Note: the PDK is modified. The flow below ran on IHP SG13G2 with a modified .lib file, in which the cells' delays, pin capacitances and power were randomly rescaled. The results are therefore not those of the original IHP SG13G2. The other PDK files (.lef, .gds, wire RC) are unchanged.

<file path="config.mk">
export PLATFORM = ihp-sg13g2
export DESIGN_NAME = joypad_poll_ctrl
export DESIGN_NICKNAME = d
export VERILOG_FILES = /design/src/rtl/joypad_poll_ctrl_pkg.sv /design/src/rtl/joypad_poll_ctrl_sync2.sv /design/src/rtl/joypad_poll_ctrl.sv
export SDC_FILE = /design/constraint.sdc
export NUM_CORES = 1
export LEC_CHECK = 0
export BUFFER_PORTS_ARGS = -buffer_cell sg13g2_buf_4
export CAP_MARGIN = 25
export CORE_MARGIN = 22
export CORE_UTILIZATION = 30
export CTS_BUF_LIST = sg13g2_buf_4
export DETAILED_ROUTE_END_ITERATION = 7
export LIB_FILES = /design/modified/sg13g2_stdcell_typ_1p20V_25C.lib
export SYNTH_ARGS = -nofsm -noshare
export SYNTH_HDL_FRONTEND = slang
export SYNTH_HIERARCHICAL = 1
export SYNTH_SLANG_ARGS = --single-unit
</file>
<file path="constraint.sdc">
create_clock -name clock -period 1.4 [get_ports clock]
set_input_delay 0.28 -clock clock [delete_from_list [all_inputs] [get_ports clock]]
set_output_delay 0.28 -clock clock [all_outputs]
set_load 0.005 [all_outputs]
</file>
<file path="src/rtl/joypad_poll_ctrl_pkg.sv">
// Shared constants for the joypad controller: P1 address, button bit indices,
// FSM encodings and the P1 nibble mux used by the register read view.
package joypad_poll_ctrl_pkg;

   localparam logic [15:0] P1_ADDR = 16'hFF00;

   localparam int BTN_A      = 0;
   localparam int BTN_B      = 1;
   localparam int BTN_SELECT = 2;
   localparam int BTN_START  = 3;
   localparam int BTN_UP     = 4;
   localparam int BTN_DOWN   = 5;
   localparam int BTN_LEFT   = 6;
   localparam int BTN_RIGHT  = 7;

   localparam logic [2:0] ST_IDLE     = 3'd0;
   localparam logic [2:0] ST_LATCH    = 3'd1;
   localparam logic [2:0] ST_PULSE_HI = 3'd2;
   localparam logic [2:0] ST_PULSE_LO = 3'd3;
   localparam logic [2:0] ST_DONE     = 3'd4;

   // Active-low nibble: a cleared sel bit enables its group onto the nibble.
   function automatic logic [3:0] p1_nib(input logic [1:0] sel, input logic [7:0] b);
      logic [3:0] dir;
      logic [3:0] btn;
      logic [3:0] nib;
      dir = ~{b[BTN_DOWN], b[BTN_UP], b[BTN_LEFT], b[BTN_RIGHT]};
      btn = ~{b[BTN_START], b[BTN_SELECT], b[BTN_B], b[BTN_A]};
      nib = 4'hF;
      if (!sel[0]) nib = nib & dir;
      if (!sel[1]) nib = nib & btn;
      return nib;
   endfunction

endpackage

</file>
<file path="src/rtl/joypad_poll_ctrl_sync2.sv">
// Two-flop synchronizer for asynchronous header inputs, with a selectable
// reset level so idle-high lines do not glitch low out of reset.
module sync2 #(
   parameter logic RST_VAL = 1'b1
) (
   input  logic clock,
   input  logic reset,
   input  logic d,
   output logic q
);

   logic meta;

   always_ff @(posedge clock or posedge reset) begin
      if (reset) begin
         meta <= RST_VAL;
         q    <= RST_VAL;
      end else begin
         meta <= d;
         q    <= meta;
      end
   end

endmodule

</file>
<file path="src/rtl/joypad_poll_ctrl.sv">
// Polls an NES-style serial pad on the header and presents the result through
// the Game Boy P1/JOYP register view, with a falling-edge joypad interrupt.
module joypad_poll_ctrl
   import joypad_poll_ctrl_pkg::*;
#(
   parameter int HALF_CYC    = 4,
   parameter int POLL_PERIOD = 200,
   parameter int NUM_BITS    = 8
) (
   input  logic                clock,
   input  logic                reset,
   output logic                latch,
   output logic                pulse,
   input  logic                data,
   input  logic                p1_we,
   input  logic [1:0]          p1_wdata,
   output logic [7:0]          p1_rdata,
   output logic [NUM_BITS-1:0] buttons,
   output logic                poll_done,
   output logic                joypad_irq
);

   localparam int PH_W  = $clog2(2*HALF_CYC);
   localparam int IDX_W = $clog2(NUM_BITS);
   localparam int CNT_W = $clog2(POLL_PERIOD);
   localparam int NV    = (NUM_BITS < 8) ? NUM_BITS : 8;

   localparam logic [PH_W-1:0]  LATCH_LAST = PH_W'(2*HALF_CYC-1);
   localparam logic [PH_W-1:0]  HALF_LAST  = PH_W'(HALF_CYC-1);
   localparam logic [IDX_W-1:0] IDX_LAST   = IDX_W'(NUM_BITS-1);
   localparam logic [CNT_W-1:0] CNT_LAST   = CNT_W'(POLL_PERIOD-1);

   logic                data_s;
   logic [CNT_W-1:0]    poll_cnt;
   logic [2:0]          state;
   logic [PH_W-1:0]     phase;
   logic [IDX_W-1:0]    idx;
   logic [IDX_W-1:0]    samp_idx;
   logic                samp;
   logic                poll_start;
   logic [NUM_BITS-1:0] shift;
   logic [1:0]          sel;
   logic [7:0]          btn8;
   logic [3:0]          nib;
   logic [3:0]          prev_nib;

   sync2 #(.RST_VAL(1'b1)) u_sync_data (
      .clock (clock),
      .reset (reset),
      .d     (data),
      .q     (data_s)
   );

   always_ff @(posedge clock or posedge reset) begin
      if (reset)                 poll_cnt <= '0;
      else if (poll_cnt == CNT_LAST) poll_cnt <= '0;
      else                       poll_cnt <= poll_cnt + 1'b1;
   end

   // A start that arrives while a poll is still running is simply dropped.
   assign poll_start = (poll_cnt == CNT_LAST) && (state == ST_IDLE);

   always_ff @(posedge clock or posedge reset) begin
      if (reset) begin
         state <= ST_IDLE;
         phase <= '0;
         idx   <= '0;
      end else begin
         case (state)
            ST_IDLE: begin
               phase <= '0;
               if (poll_start) state <= ST_LATCH;
            end
            ST_LATCH: begin
               if (phase == LATCH_LAST) begin
                  state <= ST_PULSE_HI;
                  phase <= '0;
                  idx   <= IDX_W'(1);
               end else begin
                  phase <= phase + 1'b1;
               end
            end
            ST_PULSE_HI: begin
               if (phase == HALF_LAST) begin
                  state <= ST_PULSE_LO;
                  phase <= '0;
               end else begin
                  phase <= phase + 1'b1;
               end
            end
            ST_PULSE_LO: begin
               if (phase == HALF_LAST) begin
                  phase <= '0;
                  if (idx == IDX_LAST) begin
                     state <= ST_DONE;
                  end else begin
                     idx   <= idx + 1'b1;
                     state <= ST_PULSE_HI;
                  end
               end else begin
                  phase <= phase + 1'b1;
               end
            end
            ST_DONE:  state <= ST_IDLE;
            default:  state <= ST_IDLE;
         endcase
      end
   end

   assign latch     = (state == ST_LATCH);
   assign pulse     = (state == ST_PULSE_HI);
   assign poll_done = (state == ST_DONE);

   // Bit 0 is valid while latch is high; later bits on the last low half of each pulse.
   assign samp     = ((state == ST_LATCH) && (phase == LATCH_LAST)) ||
                     ((state == ST_PULSE_LO) && (phase == HALF_LAST));
   assign samp_idx = (state == ST_LATCH) ? '0 : idx;

   always_ff @(posedge clock) begin
      if (samp) shift[samp_idx] <= data_s;
   end

   always_ff @(posedge clock or posedge reset) begin
      if (reset)                  buttons <= '0;
      else if (state == ST_DONE)  buttons <= ~shift;
   end

   always_ff @(posedge clock or posedge reset) begin
      if (reset)      sel <= 2'b11;
      else if (p1_we) sel <= p1_wdata;
   end

   always_comb begin
      btn8         = '0;
      btn8[NV-1:0] = buttons[NV-1:0];
   end

   assign nib      = p1_nib(sel, btn8);
   assign p1_rdata = {2'b11, sel, nib};

   always_ff @(posedge clock or posedge reset) begin
      if (reset) begin
         prev_nib   <= 4'hF;
         joypad_irq <= 1'b0;
      end else begin
         prev_nib   <= nib;
         joypad_irq <= |(prev_nib & ~nib);
      end
   end

endmodule

</file>
<file path="ihp-sg13g2_excerpts/config.mk">
# From ihp-sg13g2/config.mk (excerpt)
# A value set with ?= is a default, which the design's own settings replace.
export DONT_USE_CELLS += \
sg13g2_lgcp_1 \
sg13g2_sighold \
sg13g2_slgcp_1 \
sg13g2_dfrbp_2
export CORE_MARGIN ?= 17.5
export PLACE_DENSITY ?= 0.65
export MIN_ROUTING_LAYER    ?= Metal2
export MAX_ROUTING_LAYER    ?= Metal5
</file>
<file path="ihp-sg13g2_excerpts/tech.lef">
# From ihp-sg13g2/lef/sg13g2_tech.lef (excerpt)
LAYER Metal1
  TYPE ROUTING ;
  DIRECTION HORIZONTAL ;
  PITCH 0.42 ;
  WIDTH 0.16 ;
END Metal1
LAYER Metal2
  TYPE ROUTING ;
  DIRECTION VERTICAL ;
  PITCH 0.48 ;
  WIDTH 0.20 ;
END Metal2
LAYER Metal3
  TYPE ROUTING ;
  DIRECTION HORIZONTAL ;
  PITCH 0.42 ;
  WIDTH 0.20 ;
END Metal3
LAYER Metal4
  TYPE ROUTING ;
  DIRECTION VERTICAL ;
  PITCH 0.48 ;
  WIDTH 0.20 ;
END Metal4
LAYER Metal5
  TYPE ROUTING ;
  DIRECTION HORIZONTAL ;
  PITCH 0.42 ;
  WIDTH 0.20 ;
END Metal5
# From ihp-sg13g2/lef/sg13g2_stdcell.lef (excerpt)
SITE CoreSite
  CLASS CORE ;
  SIZE 0.48 BY 3.78 ;
END CoreSite
</file>
<file path="ihp-sg13g2_excerpts/setRC.tcl">
# From ihp-sg13g2/setRC.tcl (excerpt)
# kohm/um and pF/um, for estimates until the routed wires are extracted.
set_layer_rc -layer Metal2 -resistance 2.53519E-03 -capacitance 1.69121E-04
set_layer_rc -layer Metal3 -resistance 1.54329E-03 -capacitance 1.82832E-04
set_layer_rc -layer Metal4 -resistance 6.31424E-04 -capacitance 1.66454E-04
set_layer_rc -layer Metal5 -resistance 6.84051E-04 -capacitance 8.57431E-05
set_wire_rc -signal -resistance 2.07259E-03 -capacitance 1.73072E-04
set_wire_rc -clock -resistance 2.48603E-03 -capacitance 1.44812E-04
</file>
<file path="ihp-sg13g2_excerpts/modified/cells.lib">
/* Modified .lib (not the original IHP SG13G2 values) */
/* An excerpt, not the whole library; the values are the modified ones that the flow read. Cells:
   for some kinds of gate, the type with the most instances after synthesis of the first run. Some
   cells of the worst setup path after synthesis of the first run are included. Delay tables are
   given for some arcs of that path, cut to the rows and columns near its slews and loads. The other
   tables are samples, cut to their first index points. Other cells, attributes and tables are
   omitted. */
/* /design/modified/sg13g2_stdcell_typ_1p20V_25C.lib (modified) */
library (sg13g2_stdcell_typ_1p20V_25C) {
  delay_model : table_lookup;
  capacitive_load_unit (1,pf);
  leakage_power_unit : "1pW";
  time_unit : "1ns";
  voltage_unit : "1V";
  nom_voltage : 1.2;
  power_lut_template (POWER_7x7ds1) {
    variable_1 : input_transition_time;
    variable_2 : total_output_net_capacitance;
  }
  lu_table_template (TIMING_DELAY_7x7ds1) {
    variable_1 : input_net_transition;
    variable_2 : total_output_net_capacitance;
  }
  power_lut_template (passive_POWER_7x1ds1) {
    variable_1 : input_transition_time;
  }
  cell (sg13g2_a21oi_1) {
    area : 9.072;
    cell_leakage_power : 185.453;
    pin (Y) {
      direction : "output";
      function : "!((A1*A2)+B1)";
      timing () {
        related_pin : "A1";
        timing_sense : negative_unate;
        timing_type : combinational;
        cell_rise (TIMING_DELAY_7x7ds1) {
          index_1 ("0.0186, 0.0966, 0.174");
          index_2 ("0.001, 0.0234");
          values ( \
            "0.0300225, 0.11437", \
            "0.0464946, 0.135144", \
            "0.0555114, 0.152609" \
          );
        }
      }
    }
    pin (A1) {
      direction : "input";
      capacitance : 0.00286322;
    }
    pin (A2) {
      direction : "input";
      capacitance : 0.00289702;
    }
    pin (B1) {
      direction : "input";
      capacitance : 0.00273438;
    }
  }
  cell (sg13g2_and2_1) {
    area : 9.072;
    cell_leakage_power : 126.601;
    pin (X) {
      direction : "output";
      function : "(A*B)";
      timing () {
        related_pin : "A";
        timing_sense : positive_unate;
        timing_type : combinational;
        cell_rise (TIMING_DELAY_7x7ds1) {
          index_1 ("0.0186, 0.0966, 0.174");
          index_2 ("0.001, 0.0234, 0.039");
          values ( \
            "0.0590048, 0.120223, 0.159119", \
            "0.0876536, 0.149738, 0.188566", \
            "0.106454, 0.169274, 0.208303" \
          );
        }
      }
    }
    pin (A) {
      direction : "input";
      capacitance : 0.00251713;
    }
    pin (B) {
      direction : "input";
      capacitance : 0.00251076;
    }
  }
  cell (sg13g2_buf_2) {
    area : 9.072;
    pin (X) {
      direction : "output";
      function : "A";
      timing () {
        related_pin : "A";
        timing_sense : positive_unate;
        timing_type : combinational;
        cell_fall (TIMING_DELAY_7x7ds1) {
          index_1 ("0.0186, 0.0966, 0.174");
          index_2 ("0.001, 0.0468");
          values ( \
            "0.0451753, 0.0907003", \
            "0.0720232, 0.11851", \
            "0.0896747, 0.137571" \
          );
        }
      }
    }
    pin (A) {
      direction : "input";
      capacitance : 0.00225256;
    }
  }
  cell (sg13g2_buf_4) {
    area : 14.5152;
    cell_leakage_power : 556.634;
    pin (X) {
      direction : "output";
      function : "A";
    }
    pin (A) {
      direction : "input";
      capacitance : 0.00318385;
    }
  }
  cell (sg13g2_dfrbpq_1) {
    area : 48.9888;
    cell_leakage_power : 581.988;
    pin (Q) {
      direction : "output";
      function : "IQ";
      timing () {
        related_pin : "CLK";
        timing_sense : non_unate;
        timing_type : rising_edge;
        cell_fall (TIMING_DELAY_7x7ds1) {
          index_1 ("0.0186, 0.0966");
          index_2 ("0.001, 0.0234, 0.039");
          values ( \
            "0.155828, 0.211209, 0.246168", \
            "0.193813, 0.249322, 0.284419" \
          );
        }
      }
    }
    pin (CLK) {
      direction : "input";
      capacitance : 0.00218805;
      internal_power () {
        rise_power (passive_POWER_7x1ds1) {
          index_1 ("0.0186, 0.0966, 0.174");
          values ( \
            "0.0210994, 0.0203616, 0.020412" \
          );
        }
      }
    }
    pin (D) {
      direction : "input";
      capacitance : 0.0011215;
    }
    pin (RESET_B) {
      direction : "input";
      capacitance : 0.00401846;
    }
    ff (IQ,IQN) {
      clear : "RESET_B'";
      clocked_on : "CLK";
      next_state : "D";
    }
  }
  cell (sg13g2_inv_1) {
    area : 5.4432;
    cell_leakage_power : 61.7431;
    pin (Y) {
      direction : "output";
      function : "!(A)";
      timing () {
        related_pin : "A";
        timing_sense : negative_unate;
        timing_type : combinational;
        cell_rise (TIMING_DELAY_7x7ds1) {
          index_1 ("0.0186, 0.0966");
          index_2 ("0.001, 0.0234");
          values ( \
            "0.0121332, 0.0500892", \
            "0.0235017, 0.0751536" \
          );
        }
      }
    }
    pin (A) {
      direction : "input";
      capacitance : 0.00206456;
    }
  }
  cell (sg13g2_mux2_1) {
    area : 18.144;
    cell_leakage_power : 261.119;
    pin (X) {
      direction : "output";
      function : "(!S*A0)+(S*A1)";
      timing () {
        related_pin : "A0";
        timing_sense : positive_unate;
        timing_type : combinational;
        cell_rise (TIMING_DELAY_7x7ds1) {
          index_1 ("0.0186, 0.0966, 0.174");
          index_2 ("0.001, 0.0234");
          values ( \
            "0.0598771, 0.1134", \
            "0.0867929, 0.140568", \
            "0.105109, 0.159561" \
          );
        }
      }
      internal_power () {
        related_pin : "S";
        rise_power (POWER_7x7ds1) {
          index_1 ("0.0186, 0.0966");
          index_2 ("0.001, 0.0234, 0.039");
          values ( \
            "0.0117998, 0.0122946, 0.0123303", \
            "0.0116811, 0.0121507, 0.0122267" \
          );
        }
      }
    }
    pin (A0) {
      direction : "input";
      capacitance : 0.002002;
    }
    pin (A1) {
      direction : "input";
      capacitance : 0.00207692;
    }
    pin (S) {
      direction : "input";
      capacitance : 0.00363622;
    }
  }
  cell (sg13g2_nand2_1) {
    area : 7.2576;
    cell_leakage_power : 103.994;
    pin (Y) {
      direction : "output";
      function : "!(A*B)";
      timing () {
        related_pin : "B";
        timing_sense : negative_unate;
        timing_type : combinational;
        cell_fall (TIMING_DELAY_7x7ds1) {
          index_1 ("0.0186, 0.0966");
          index_2 ("0.001, 0.0234");
          values ( \
            "0.0227896, 0.0833138", \
            "0.0388014, 0.107289" \
          );
        }
      }
    }
    pin (A) {
      direction : "input";
      capacitance : 0.0024819;
    }
    pin (B) {
      direction : "input";
      capacitance : 0.00256118;
    }
  }
  cell (sg13g2_nor2_1) {
    area : 7.2576;
    cell_leakage_power : 149.262;
    pin (Y) {
      direction : "output";
      function : "!(A+B)";
      timing () {
        related_pin : "B";
        timing_sense : negative_unate;
        timing_type : combinational;
        cell_rise (TIMING_DELAY_7x7ds1) {
          index_1 ("0.0186, 0.0966, 0.174");
          index_2 ("0.001, 0.0234, 0.039");
          values ( \
            "0.0265828, 0.125913, 0.193483", \
            "0.0437387, 0.152391, 0.220036", \
            "0.0530057, 0.177337, 0.245947" \
          );
        }
      }
    }
    pin (A) {
      direction : "input";
      capacitance : 0.00255417;
    }
    pin (B) {
      direction : "input";
      capacitance : 0.00245201;
    }
  }
  cell (sg13g2_o21ai_1) {
    area : 9.072;
    cell_leakage_power : 179.829;
    pin (Y) {
      direction : "output";
      function : "!((A1+A2)*B1)";
      timing () {
        related_pin : "A1";
        timing_sense : negative_unate;
        timing_type : combinational;
        cell_rise (TIMING_DELAY_7x7ds1) {
          index_1 ("0.0186, 0.0966");
          index_2 ("0.001, 0.0234, 0.039");
          values ( \
            "0.0407733, 0.136412, 0.2019", \
            "0.0581625, 0.15618, 0.22184" \
          );
        }
      }
      internal_power () {
        related_pin : "B1";
        rise_power (POWER_7x7ds1) {
          index_1 ("0.0186, 0.0966, 0.174");
          index_2 ("0.001, 0.0234");
          values ( \
            "0.00279635, 0.00364434", \
            "0.00254311, 0.00325461", \
            "0.00278794, 0.00301576" \
          );
        }
      }
    }
    pin (A1) {
      direction : "input";
      capacitance : 0.00313554;
    }
    pin (A2) {
      direction : "input";
      capacitance : 0.00310676;
    }
    pin (B1) {
      direction : "input";
      capacitance : 0.00298496;
    }
  }
  cell (sg13g2_or4_1) {
    area : 14.5152;
    cell_leakage_power : 114.18;
    pin (X) {
      direction : "output";
      function : "(A+B+C+D)";
      timing () {
        related_pin : "A";
        timing_sense : positive_unate;
        timing_type : combinational;
        cell_rise (TIMING_DELAY_7x7ds1) {
          index_1 ("0.0186, 0.0966, 0.174");
          index_2 ("0.001, 0.0234");
          values ( \
            "0.049987, 0.101521", \
            "0.0818662, 0.133287", \
            "0.103895, 0.15623" \
          );
        }
      }
    }
    pin (A) {
      direction : "input";
      capacitance : 0.00186325;
    }
    pin (B) {
      direction : "input";
      capacitance : 0.00179795;
    }
    pin (C) {
      direction : "input";
      capacitance : 0.00177436;
    }
    pin (D) {
      direction : "input";
      capacitance : 0.00171525;
    }
  }
  cell (sg13g2_tiehi) {
    area : 7.2576;
    cell_leakage_power : 54.5821;
    pin (L_HI) {
      direction : "output";
      function : "1";
    }
  }
  cell (sg13g2_xnor2_1) {
    area : 14.5152;
    cell_leakage_power : 368.11;
    pin (Y) {
      direction : "output";
      function : "!(A^B)";
      timing () {
        related_pin : "A";
        timing_sense : non_unate;
        timing_type : combinational;
        cell_rise (TIMING_DELAY_7x7ds1) {
          index_1 ("0.0186, 0.0966");
          index_2 ("0.001, 0.0234");
          values ( \
            "0.0397092, 0.136083", \
            "0.0598146, 0.159566" \
          );
        }
      }
    }
    pin (A) {
      direction : "input";
      capacitance : 0.00539692;
    }
    pin (B) {
      direction : "input";
      capacitance : 0.00488478;
    }
  }
}
</file>
(results with the modified .lib)
After elaboration in Yosys (flattened, before gate mapping)
Cells that the tools add are included.
Cells by class
  add/sub/neg operators: 3
  $lt $le $gt $ge: 2
  equal/unequal tests: 13
  multiplexer cells: 20
  bitwise operators: 6
  reduce and logical (&&, ||, !) cells: 12
Operators with widths (number)
  3-bit two-way mux: 11
  4-bit inverter: 3
  3-bit case mux with 4 select lines: 1
  3-bit by 2-bit == test with 1-bit output, second input constant: 3
  3-bit == test, second input constant: 3
  3-bit case mux with 3 select lines: 1
  8-bit by 1-bit adder with 8-bit output, second input constant: 1
  4-bit AND: 2
  8-bit bitwise mux: 1
  8-bit == test, second input constant: 1
  4-bit two-way mux: 2
  8-bit two-way mux: 1
  8-bit inverter: 1
  4-bit AND reduction: 2
  3-bit by 1-bit adder with 3-bit output, second input constant: 2
  2-bit != test, second input constant: 3
  3-bit case mux with 2 select lines: 1
  1-bit logical AND: 4
  3-bit by 4-bit < comparator with 1-bit output, second input constant: 1
  2-bit by 1-bit != test with 1-bit output, second input constant: 2
  4-bit OR reduction: 1
  1-bit demux with 3-bit select: 1
  3-bit by 1-bit == test with 1-bit output, second input constant: 1
  3-bit by 1-bit >= comparator with 1-bit output, second input constant: 1
  6 further kinds: 6
Word-level totals
  bits in registers: 42
  output and inout bits: 20

Longest topological paths before layout
Gate-level depths: netlist of the first run.
  word-level depth: 7
  gate-level depth with buffers: 6

Modules after synthesis
Netlist of the first run, hierarchy kept.
Modules (own cells, without submodules)
  joypad_poll_ctrl: instances 1, cells each 186, area an instance 3345.6 µm², sequential area each 1959.6 µm²
  sync2: instances 1, cells each 5, area an instance 130.6 µm², sequential area each 98.0 µm²

Worst setup path before layout of the first run
OpenSTA, ideal clock, no wires.
  path kind: reg2out
  start: reg state[1]
  end: out poll_done
  arrival time: 495 ps
  setup slack: 625 ps
  cell stages (with the launch flop): 6
  cell sequence: dfrbpq_1 buf_4 nor2_1 nand2_1 buf_2 inv_1
Between the ends
  longest elaborated chain between the ends: 1
Ends and longest elaborated chain
  from (decl): RTL line joypad_poll_ctrl.sv:35  | logic [2:0] state;
  from (signal assigned): RTL line joypad_poll_ctrl.sv:65  | state <= ST_IDLE;
  from (signal assigned): RTL line joypad_poll_ctrl.sv:72  | if (poll_start) state <= ST_LATCH;
  from (signal assigned): RTL line joypad_poll_ctrl.sv:76  | state <= ST_PULSE_HI;
  3-bit == test: RTL line joypad_poll_ctrl.sv:112  | assign poll_done = (state == ST_DONE);
  to (decl): RTL line joypad_poll_ctrl.sv:19  | output logic poll_done,
No other way between the ends.

Worst setup path after layout of the first run
Same ends and word-level chain as after synthesis.

Cells and area after synthesis of the first run, for the excerpt's cell types
Cells by type
  dfrbpq_1: number 42, area of all instances 2057.5 µm²
  inv_1: number 20, area of all instances 108.9 µm²
  nand2_1: number 18, area of all instances 130.6 µm²
  o21ai_1: number 15, area of all instances 136.1 µm²
  nor2_1: number 15, area of all instances 108.9 µm²
  a21oi_1: number 10, area of all instances 90.7 µm²
  mux2_1: number 9, area of all instances 163.3 µm²
  xnor2_1: number 5, area of all instances 72.6 µm²
  buf_4: number 3, area of all instances 43.5 µm²
  and2_1: number 3, area of all instances 27.2 µm²
  buf_2: number 2, area of all instances 18.1 µm²
  or4_1: number 1, area of all instances 14.5 µm²
  tiehi: number 1, area of all instances 7.3 µm²
  types not in the excerpt (17): number 47, area of all instances 497.0 µm²
  total: number 191, area of all instances 3476.2 µm²

Slew, load and delay along the worst setup path after synthesis of the first run
OpenSTA, ideal clock, no wires.
Launch
  path kind: reg2out
  launch clock arrival: 0.0000 ns
Arc by arc
  dfrbpq_1: pins CLK to Q, edges rise to fall, input slew 0.0000 ns, fanout 3, output load 0.0099 pF, arc delay 0.1689 ns
  buf_4: pins A to X, edges fall to fall, input slew 0.0405 ns, fanout 10, output load 0.0254 pF, arc delay 0.0666 ns
  nor2_1: pins B to Y, edges fall to rise, input slew 0.0257 ns, fanout 3, output load 0.0077 pF, arc delay 0.0580 ns
  nand2_1: pins B to Y, edges rise to fall, input slew 0.0637 ns, fanout 8, output load 0.0194 pF, arc delay 0.0856 ns
  buf_2: pins A to X, edges fall to fall, input slew 0.0788 ns, fanout 10, output load 0.0280 pF, arc delay 0.0931 ns
  inv_1: pins A to Y, edges fall to rise, input slew 0.0414 ns, fanout 1, output load 0.0050 pF, arc delay 0.0229 ns
At the end point
  arrival time: 0.4952 ns
  data required time: 1.1200 ns
  setup slack: 0.6248 ns

(results with the modified .lib)
==> run summary, run 1 <==
The net count of the finished layout is 242. The logs give 0 for the post-cts sizing count and 0 for the final setup violation count. Compared with the post-synthesis result, the final layout area differs by 15.87%.

After clock tree synthesis, the clock-pin slew on the worst setup and hold paths is 0.03 ns. For the filler-free cell count of the finished design, the log shows 240. The smallest clock period supported by the final layout is computed as 1.044 ns.

Summed over all layers, the global routing overflow is 0. The flow ran to the end, and the final reports show no timing, DRC or antenna violations. The tools report the final number of max-transition violations as 0. Summing the areas of all xor and xnor instances in the mapped netlist gives 2.505% of the synthesized area. The hold-critical path depth came out at 0.

The number of tap instances was 0. Among cell families on the critical path, the largest total delay comes from flip-flops. In this run the post-CTS setup repair buffer count came out at 0. The first-pass GRT wire length was 8575 um.

For the count of boundary I/O pins, the log shows 26. The run gives 0 as the diode insertion count for antenna repair. The multi-input combinational cells in the finished layout cover a total of 0.001194 mm2. For the max-fanout violation count, the log shows 0. The fraction of final layout cells with drive strength greater than 1 is 15.83%.

Most common cell after layout, fill and taps aside: sg13g2_dfrbpq_1. The slowest stage of the critical path belongs to the cell sg13g2_dfrbpq_1. Buffers inserted to repair hold after CTS numbered 0. The footprint of the flip-flops and latches was 0.002058 mm2. The count of nets left with antenna violations once routing finished came out at 0. After layout, the worst setup slack is 0.3560 ns. Data on the critical path is required at its endpoint by 1.12 ns. The initial antenna violation count was 0. In this run, placement finished with an instance count of 225. The critical path is of the reg -> out type.

The worst hold slack was 0.1963 ns. The effective utilization at floorplan was 30.55%; the distinct cell type count of the synthesized netlist was 30. Adding up every negative setup slack in the final design gives 0 ns. For this run, the top clock speed supported by timing is 957.8 MHz.

The combinational family with the most area after synthesis was simple AND/OR/NAND/NOR gates. The largest single stage delay on the critical path is 0.22 ns. The fraction of the mapped netlist area in simple logic gates is 19.05%.

The estimated wirelength of the detail-placed design came out at 4107 um. In this run the tightest slew margin relative to its limit is 93.57%. The cell area after synthesis was 0.003476 mm2. The fraction of the core area covered by cells at the end of the flow is 35.40%. The post-route total power is 3.788 mW. The number of global-route vias before repair is 1391, and the synthesized instance count is 191. In the synthesized netlist, mux cells make up 4.698% of the area. Power spread over the standard cell area amounts to 940.4 mW/mm2. The mean number of vias per cell was 5.858. The final period utilization works out to 74.57%. The tools report the largest net degree at the start of global routing as 9. The worst setup path is captured at a primary output. In the routed design, unresolved DRC markers number 0. The count of TritonRoute iterations in the first routing pass was 4. The row count was 28.

The tool flagged a number of max-cap violations equal to 0. Sequential elements use 59.19% of the synthesized area. The number of storage elements in the synthesis netlist is 42, and the largest vdd supply drop is 8287 uV. The buffer levels on the longest clock path came out at 2. The insertion delay of the later-clocked pin in the worst-skew pair was 0.15 ns; the number of clock sinks was 42. The run gives 9 as the number of clock buffers inserted by TritonCTS. Port buffering added 23 buffers.

At the pin with the least slew margin, the transition time is 0.1613 ns. The routed design has 5246 um of wire. The number of cells on the worst reg-to-reg path is 5.

The congestion estimate from routability-driven global placement came to 0.5098. The buffer and inverter count on the worst path is 3. TritonCTS built the clock tree. In this run the static leakage power is 468.8 nW.

Detailed routing inserted a total of 1406 vias. Setup repair after global routing left no endpoint under its margin. The run gives 0.002668 ns as the clock tree skew after final layout. The nature of the critical path startpoint was a flop. The logs give 0.76 ns for the worst path arrival time and 3.310% for the overall global routing resource usage. Walking the worst path, the cells encountered are buf_1 > nor2_1 > nand2_1 > inv_1 > buf_4. Summing all non-filler instances in the final layout gives an area of 0.004028 mm2. Dividing the detail-routed wire length by the instance count gives 21.86 um. The die covers 0.02300 mm2. For the post-placement worst setup slack, the log shows 0.5176 ns. The largest fanout on the critical path is 7, and the placed instance area is 0.003865 mm2.

The Yosys step of the flow raised 4 warnings. The die is 151.6 um wide. For the count of routing violations after the opening detailed-route iteration, the log shows 50. Averaged over all synthesized cells, the footprint is 18.20 um2. The floorplan step defined a core boundary enclosing 0.01138 mm2.

The die is 151.6 um tall. The H-tree was split into 3 levels. The synthesized-area fraction occupied by ao, oa, aoi and oai cells came out at 8.085%.

The filler cells instantiated in the layout total 723. In this run the number of cells on the critical path is 5. Master cell of the clock root buffer: sg13g2_buf_4. The tools report the number of hold violations in the final report as 0.

The classification of the worst-slack hold path was reg -> reg. In the layout the commonest cells are sg13g2_dfrbpq_1 (42), sg13g2_buf_4 (32), sg13g2_inv_1 (26).
==> path summary, 6_finish.rpt <==
| path | from | end | slack (ns) |
|---|---|---|---|
| worst min-delay path | u_sync_data/meta | u_sync_data/q | 0.20 |
| worst max register to register | state[1] | shift[3] | 0.51 |
| min in group asynchronous | reset | u_sync_data/meta | 0.28 |
| max in group asynchronous | reset | poll_cnt[1] | 0.84 |
| worst min register to register | u_sync_data/meta | u_sync_data/q | 0.20 |
| worst max-delay path | state[1] | poll_done | 0.36 |
==> Yosys cell counts <==
cell type / count / area share (%)
sg13g2_a22oi_1: 5 / 1.6
sg13g2_inv_1: 20 / 3.1
sg13g2_buf_2: 2 / 0.52
sg13g2_and3_2: 1 / 0.37
sg13g2_buf_4: 3 / 1.3
sg13g2_nor4_1: 1 / 0.31
sg13g2_xnor2_1: 5 / 2.1
sg13g2_mux2_1: 9 / 4.7
sg13g2_and3_1: 2 / 0.73
sg13g2_nand4_1: 7 / 2.2
sg13g2_or2_1: 1 / 0.26
sg13g2_dfrbpq_1: 42 / 59
sg13g2_nand2b_1: 2 / 0.52
sg13g2_nor4_2: 1 / 0.63
sg13g2_a21oi_1: 10 / 2.6
sg13g2_inv_4: 3 / 0.94
sg13g2_or4_1: 1 / 0.42
sg13g2_o21ai_1: 15 / 3.9
sg13g2_and2_1: 3 / 0.78
sg13g2_xor2_1: 1 / 0.42
sg13g2_tiehi: 1 / 0.21
sg13g2_nor3_1: 8 / 2.1
sg13g2_nor2b_1: 4 / 1.0
sg13g2_buf_1: 2 / 0.42
sg13g2_and4_1: 1 / 0.42
sg13g2_nand3_1: 6 / 1.6
sg13g2_nor2_1: 15 / 3.1
sg13g2_nor3_2: 1 / 0.47
sg13g2_or3_1: 1 / 0.37
sg13g2_nand2_1: 18 / 3.8
==> power by group <==
part	total [mW]	switching (mW)	internal (mW)
clock	0.648	0.232	0.415
combinational	0.0455	0.0202	0.0252
sequential	3.09	0.00542	3.09
==> flip-flops by register name, indices dropped and copies added (netlist names) <==
name and count:
buttons 8, idx 3, joypad_irq 1, phase 3, poll_cnt 8, prev_nib 4, sel 2, shift 8
state 3, u_sync_data/meta 1, u_sync_data/q 1
==> worst register-to-register path, stage by stage, from the launching register on <==
cell and delay (ns):
sg13g2_dfrbpq_1 0.23, sg13g2_buf_1 0.11, sg13g2_xnor2_1 0.07, sg13g2_nor3_2 0.16, sg13g2_nand4_1 0.10, sg13g2_mux2_1 0.11
==> final cells by class <==
cell class / instances / area share, %
sequential: 42 / 51.08
multi-input combinational: 118 / 29.64
timing repair buffer: 32 / 9.910
inverter: 23 / 3.514
clock buffer: 9 / 3.243
tie: 10 / 1.802
clock inverter: 6 / 0.8108
==> per-layer routing <==
layer | wire (um) | up-vias | share of wire (%) | GRT usage (%)
Metal1 | - | 766 | - | -
Metal5 | 0 | - | 0 | 0
Metal4 | 84 | 0 | 1.6 | 0
Metal2 | 2799 | 611 | 53 | 8.078
Metal3 | 2362 | 29 | 45 | 5.466
==> cells by family after synthesis <==
| group | after synthesis |
|---|---|
| multiplexers | 9 |
| flip-flops | 42 |
| XOR/XNOR | 6 |
| AO/OA/AOI/OAI | 30 |
| buffers and inverters | 30 |
| AND/OR/NAND/NOR | 73 |
| other | 1 |
Power figures use the tool's default switching activity.
==> run 2: changes to the inputs <==
clock period = 0.99 ns   (was 1.4 ns; I/O delays follow)
(results with the modified .lib)
==> run 2 against run 1 <==
Global-route usage rose by 0.15 points. Clock power is 42% higher. Combinational power rose by 43%. Largest cell class unchanged. Highest routed layer unchanged. Critical endpoint is now latch. Worst hold slack got worse by 0.066 ns. Total power increased by 42%.
==> run summary, run 2 (synthesis gave the netlist of run 1 again) <==
The flow ran to the end, and the final reports show no timing, DRC or antenna violations. The number of hold buffers added after cts was 0 (unchanged). The tools report the sequential share of power as 81.6% (was 81.7%). The filler cell count in the final layout was 732 (was 723); the estimated wirelength of the detail-placed design was 4076 um (was 4107 um). Master cell of the clock root buffer: sg13g2_buf_4 (unchanged). The kind of critical path was reg -> out (unchanged). Dividing the final minimum period by the clock period gives 88.71%. The number of clock buffers inserted by TritonCTS is 9 (unchanged). The quantity of I/O buffers inserted on ports is 23 (unchanged), and the footprint of the flip-flops and latches is 0.002058 mm2 (unchanged). The run gives 73 (was 50) as the count of routing violations after the opening detailed-route iteration. The cell-internal power was 4.993 mW (was 3.530 mW). The total congestion overflow after global routing is 0 (unchanged), and the number of global-route vias before repair is 1424 (was 1391). Regs by FF count: buttons: 8 flops, poll_cnt: 8 flops, shift: 8 flops (unchanged). The initial antenna violation count was 0 (unchanged); the average wire per standard cell was 21.95 um (was 21.86 um).

For the worst setup slack after layout, the log shows 0.1118 ns (was 0.3560 ns). The classification of the worst-slack hold path was in -> reg (was reg -> reg). The maximum clock frequency is 1139 MHz. The logs give 367.9 uW (was 257.4 uW) for the net switching power and 0.003316 ns (was 0.002668 ns) for the clock tree skew after final layout. The run gives 0.79 ns (was 1.12 ns) as the required arrival time at the worst endpoint.

The area used by multi-input combinational logic is 0.001194 mm2 (unchanged). Reg-to-reg critical path startpoint: state[0] (was state[1]). Highest-count cells in the layout ignoring fill and taps: sg13g2_dfrbpq_1 (42), sg13g2_buf_4 (32), sg13g2_inv_1 (26) (unchanged). The buffer levels on the longest clock path was 2 (unchanged); the max-capacitance violation count was 0 (unchanged). The pin slew with the least headroom to its limit is 0.1684 ns (was 0.1613 ns), and the residual DRC count is 0 (unchanged).

The final setup violation count is 0 (unchanged), and the fraction of final layout cells with drive strength greater than 1 is 15.77% (was 15.83%). The weighted congestion at the end of routability-driven global placement came out at 0.5088 (was 0.5098). The tools report the nature of the critical path startpoint as a flop (unchanged).

The logs give 26 (unchanged) for the count of boundary I/O pins and 3.456% (was 3.310%) for the overall global routing resource usage. Setup repair after global routing left no endpoint under its margin. The core area came out at 0.01138 mm2 (unchanged). The most common cell after layout, fill and taps aside is sg13g2_dfrbpq_1 (unchanged).

Final net count: 243 (was 242). The width of the die is 151.6 um (unchanged). TritonCTS built the clock tree.

The post-cts sizing count is 0 (unchanged), and the combinational share of power is 1.2% (about the same). The tools report the worst path arrival time as 0.68 ns (was 0.76 ns). The Metal4 track demand over resource was 0% (unchanged); the fraction of the core area covered by cells at the end of the flow was 35.46% (was 35.40%). Number of H-tree branching levels: 3 (unchanged). Number of hold violations in the final report: 0 (unchanged).

The largest fanout on the critical path came out at 7 (unchanged). The height of the die works out to 151.6 um (unchanged). Hold path startpoint: data (was u_sync_data/meta). The insertion delay of the later-clocked pin in the worst-skew pair was 0.16 ns (was 0.15 ns); the worst setup slack for register-to-register paths was 0.14 ns (was 0.51 ns). The run gives 0.1507 ns (was 0.5176 ns) as the post-placement worst setup slack.

The peak-usage layer in the global routing report is Metal2 (unchanged). The final critical path time including I/O delays and setup works out to 0.8782 ns. The Metal2 global-route usage was 9.008% (was 8.078%).

The tools report the start point of the critical path as state[0] (was state[1]). The largest net degree at the start of global routing is 9 (unchanged), and the die area is 0.02300 mm2 (unchanged). The total power per unit cell area was 1329 mW/mm2 (was 940.4 mW/mm2). The relative max-transition margin was 93.28% (was 93.57%); the post-CTS setup buffer count was 0 (unchanged).

The count of nets left with antenna violations after detail routing is 0 (unchanged). The max-fanout violation count was 0 (unchanged). The proportion of total power due to net switching came out at 6.863% (was 6.795%). The number of clock sinks was 42 (unchanged); the number of tap instances was 0 (unchanged). For the final number of max-transition violations, the log shows 0 (unchanged). Row count: 28 (unchanged). The tools report the count of TritonRoute iterations in the first routing pass as 4 (unchanged). The logs give 1413 (was 1406) for the via total after detailed routing and 0 ns (unchanged) for the final-layout setup total negative slack. The layout overhead on the synthesized area works out to 16.08% (was 15.87%). The type of element capturing the critical path is a primary output (unchanged). For the static leakage, the log shows 467.5 nW (was 468.8 nW). The clock-pin transition on the worst setup and hold timing paths came out at 0.03 ns (about the same). Part of the total power dissipated in the clock network: 17.1% (about the same). The diode insertion count for antenna repair was 0 (unchanged). The effective utilization at floorplan was 30.55% (unchanged); the largest vdd supply drop was 11850 uV (was 8287 uV).

The tools report the first-pass GRT wire length as 8805 um (was 8575 um). The Metal3 capacity usage during global routing was 5.271% (was 5.466%); the routed wire length was 5289 um (was 5246 um). The mean number of vias per cell is 5.863 (was 5.858).
-- run 2: cell count changes in the layout (fill, tap and decap cells not counted) --
cell / delta
sg13g2_buf_1: +1
-- run 2: path summary, 6_finish.rpt --
| check | to | cells past startpoint |
|---|---|---|
| max reg2reg | shift[5] | 4 |
| min reg2reg | u_sync_data/q | 0 |
| max in group asynchronous | poll_cnt[1] | 3 |
| max | latch | 4 |
| min | u_sync_data/meta | 2 |
| min in group asynchronous | u_sync_data/q | 2 |
-- run 2: routing by layer --
layer / wire length [um] / vias up
Metal5: 0 / -
Metal2: 2825 / 635
Metal3: 2366 / 14
Metal4: 97 / 0
Metal1: - / 764
-- run 2: worst max-delay path, cell delays in order (launching register included) --
cell and delay [ns]:
sg13g2_dfrbpq_1 0.24, sg13g2_nand2b_1 0.09, sg13g2_nand2b_1 0.09, sg13g2_inv_1 0.04, sg13g2_buf_4 0.07
-- run 2: power by group through the flow --
stage	Clock, mW	Sequential, mW	Combinational, mW
2_1_floorplan	0	4.41	0.0240
3_3_place_gp	0	4.41	0.0652
3_5_place_dp	0	4.41	0.0654
4_1_cts	0.949	4.38	0.0660
5_1_grt	1.02	4.37	0.0740
6_report	0.919	4.38	0.0652
-- run 2: cell type report --
cell class,count,share of cell area [%]
clock buffer,9,3.237
clock inverter,6,0.8094
inverter,23,3.507
multi-input combinational,118,29.59
sequential,42,50.99
tie,10,1.799
timing repair buffer,33,10.07
-- run 2: metrics by stage --
step / std cells / hold slack [ns] / power, mW / cell area (um2)
after global routing: 241 / 0.1119 / 5.469 / 4035
after CTS: 241 / 0.1230 / 5.390 / 4035
final: 241 / 0.1307 / 5.361 / 4035
after floorplan: 200 / 0.1844 / 4.433 / 3542
after global placement: 226 / 0.1853 / 4.479 / 3872
after detailed placement: 226 / 0.1873 / 4.479 / 3872
==> run 3: changes to the inputs <==
RECOVER_POWER = 50   (was unset)
(results with the modified .lib)
==> run 3 against run 2 <==
Clock skew hardly changed. Flip-flop and latch count stayed put. Cell area is 0.14% lower. Sequential power hardly changed. Total power hardly changed. Highest routed layer unchanged. Worst setup slack stayed put. Routed wire length hardly changed. Largest power group unchanged. Clock-buffer cell count stayed put. Core utilization hardly changed. Non-clock buffer count stayed put. Via count is 0.14% lower. Critical endpoint unchanged. Die area stayed put.
==> run summary, run 3 (synthesis gave the netlist of run 1 again) <==
The total congestion overflow after global routing came out at 0 (unchanged). The cell-internal power came out at 4.991 mW (was 4.993 mW). The tools report the master cell of the clock root buffer as sg13g2_buf_4 (unchanged).

The run gives 81.7% (was 81.6%) as the sequential share of power. The max-fanout violation count is 0 (unchanged). The amount of wire on Metal3 after detailed routing is 2357 um (was 2366 um), and the filler cell count in the final layout is 733 (was 732). The run gives 0 (unchanged) as the number of hold violations in the final report. Largest vdd supply drop: 11850 uV (unchanged). The largest fanout on the critical path is 7 (unchanged), and the largest net degree at the start of global routing is 9 (unchanged). Wire length on Metal2: 2829 um (was 2825 um). For the relative max-transition margin, the log shows 93.28% (unchanged).

First-pass GRT wire length: 8805 um (unchanged). Type of element capturing the critical path: a primary output (unchanged). Post-cts sizing count: 0 (unchanged). The proportion of total power due to net switching was 6.858% (was 6.863%); the Metal4 wire length was 97 um (unchanged). The fraction of final layout cells with drive strength greater than 1 came out at 14.11% (was 15.77%). The run gives 0 (unchanged) as the diode insertion count for antenna repair. The maximum clock frequency is 1139 MHz (unchanged). The most common cell after layout, fill and taps aside was sg13g2_dfrbpq_1 (unchanged).

The post-route total power was 5.359 mW (was 5.361 mW); the overall global routing resource usage was 3.456% (unchanged). The classification of the worst-slack hold path was in -> reg (unchanged). The effective utilization at floorplan was 30.55% (unchanged); the number of tap instances was 0 (unchanged). The kind of critical path is reg -> out (unchanged). The core area is 0.01138 mm2 (unchanged).

The count of routing violations after the opening detailed-route iteration was 71 (was 73); the width of the die was 151.6 um (unchanged). The residual DRC count is 0 (unchanged). The weighted congestion at the end of routability-driven global placement was 0.5088 (unchanged). The initial antenna violation count was 0 (unchanged); the number of H-tree branching levels was 3 (unchanged).

The part of the total power dissipated in the clock network is 17.2% (was 17.1%). The final-layout setup total negative slack was 0 ns (unchanged). The run finished with clean final reports. The run gives 5284 um (was 5289 um) as the routed wire length.

The quantity of I/O buffers inserted on ports was 23 (unchanged). The final critical path time including I/O delays and setup came out at 0.8782 ns (unchanged). The average wire per standard cell is 21.93 um (was 21.95 um).

The estimated wirelength of the detail-placed design is 4076 um (unchanged), and the height of the die is 151.6 um (unchanged). The net switching power is 367.5 uW (was 367.9 uW), and the worst path arrival time is 0.68 ns (about the same). The clock-pin transition on the worst setup and hold timing paths was 0.03 ns (about the same); the layout overhead on the synthesized area was 15.92% (was 16.08%). The buffer levels on the longest clock path is 2 (unchanged), and the number of hold buffers added after cts is 0 (unchanged). Total power per unit cell area: 1330 mW/mm2 (was 1329 mW/mm2). The number of clock buffers inserted by TritonCTS came out at 9 (unchanged). The pin slew with the least headroom to its limit came out at 0.1684 ns (unchanged).

The static leakage came out at 466.9 nW (was 467.5 nW). The logs give 0.1466 ns (was 0.1307 ns) for the worst hold slack and 0 (unchanged) for the count of nets left with antenna violations after detail routing. The combinational share of power is 1.2% (about the same). Setup repair after global routing left no endpoint under its margin. The nature of the critical path startpoint is a flop (unchanged). The mean number of vias per cell is 5.855 (was 5.863), and the post-CTS setup buffer count is 0 (unchanged).

Regs by FF count: buttons: 8 flops, poll_cnt: 8 flops, shift: 8 flops (unchanged). Via total after detailed routing: 1411 (was 1413). For the fraction of the core area covered by cells at the end of the flow, the log shows 35.41% (was 35.46%).

The tools report the final net count as 243 (unchanged). The run gives 0 (unchanged) as the final number of max-transition violations. The logs give 0.16 ns (about the same) for the insertion delay of the later-clocked pin in the worst-skew pair and 1424 (unchanged) for the number of global-route vias before repair. Post-placement worst setup slack: 0.1507 ns (unchanged). TritonCTS built the clock tree.

The final setup violation count is 0 (unchanged), and the count of TritonRoute iterations in the first routing pass is 4 (unchanged). Highest-count cells in the layout ignoring fill and taps: sg13g2_dfrbpq_1 (42), sg13g2_buf_4 (29), sg13g2_inv_1 (27) (was sg13g2_dfrbpq_1 (42), sg13g2_buf_4 (32), sg13g2_inv_1 (26)). The final period utilization was 88.71% (unchanged); the number of clock sinks was 42 (unchanged).

The run gives 0.02300 mm2 (unchanged) as the die area. The max-capacitance violation count is 0 (unchanged). The worst setup slack after layout was 0.1118 ns (unchanged); the row count was 28 (unchanged). For the required arrival time at the worst endpoint, the log shows 0.79 ns (about the same). The tools report the count of boundary I/O pins as 26 (unchanged). The clock tree skew after final layout came out at 0.003313 ns (was 0.003316 ns).
[run 3: changes by cell type in the layout (fill, tap and decap cells not counted), sizes merged]
cell / before / now
buf: 42 / 39
dlygate4sd2: 0 / 3
[run 3: power groups by stage]
stage	Combinational [mW]	Sequential [mW]	Clock, mW
3_3_place_gp	0.0652	4.41	0
4_1_cts	0.0660	4.38	0.949
5_1_grt	0.0719	4.37	1.02
2_1_floorplan	0.0240	4.41	0
3_5_place_dp	0.0654	4.41	0
6_report	0.0631	4.38	0.919
[run 3: final timing paths]
check                            startpoint       endpoint  slack (ns)  cells past startpoint
max                                state[0]          latch        0.11                      4
min                             p1_wdata[1]         sel[1]        0.15                      2
max reg2reg                        state[0]       shift[5]        0.14                      4
min reg2reg                u_sync_data/meta  u_sync_data/q        0.19                      0
max in group asynchronous             reset    poll_cnt[1]        0.41                      3
min in group asynchronous             reset  u_sync_data/q        0.32                      2
[run 3: stage by stage]
stage,cells,instance area (um2)
global route,241,4030
global placement,226,3872
detailed placement,226,3872
CTS,241,4035
finish,241,4030
floorplan,200,3542
[run 3: area by class of cell]
class	instances	area [um2]	share of cell area, %
sequential	42	2058	51.06
inverter	23	136.1	3.377
multi-input combinational	118	1194	29.63
timing repair buffer	33	406.4	10.09
clock inverter	6	32.66	0.8104
tie	10	72.58	1.801
clock buffer	9	130.6	3.242
[run 3: per-layer routing]
layer | global-route usage (%) | part of all wire [%] | vias to the layer above
Metal2 | 9.008 | 54 | 633
Metal5 | 0 | 0 | -
Metal4 | 0 | 1.8 | 0
Metal3 | 5.271 | 45 | 14
Metal1 | - | - | 764
[run 3: worst max-delay path: stages (launching register included)]
cell and delay (ns):
sg13g2_dfrbpq_1 0.24, sg13g2_nand2b_1 0.09, sg13g2_nand2b_1 0.09, sg13g2_inv_1 0.04
sg13g2_buf_4 0.07
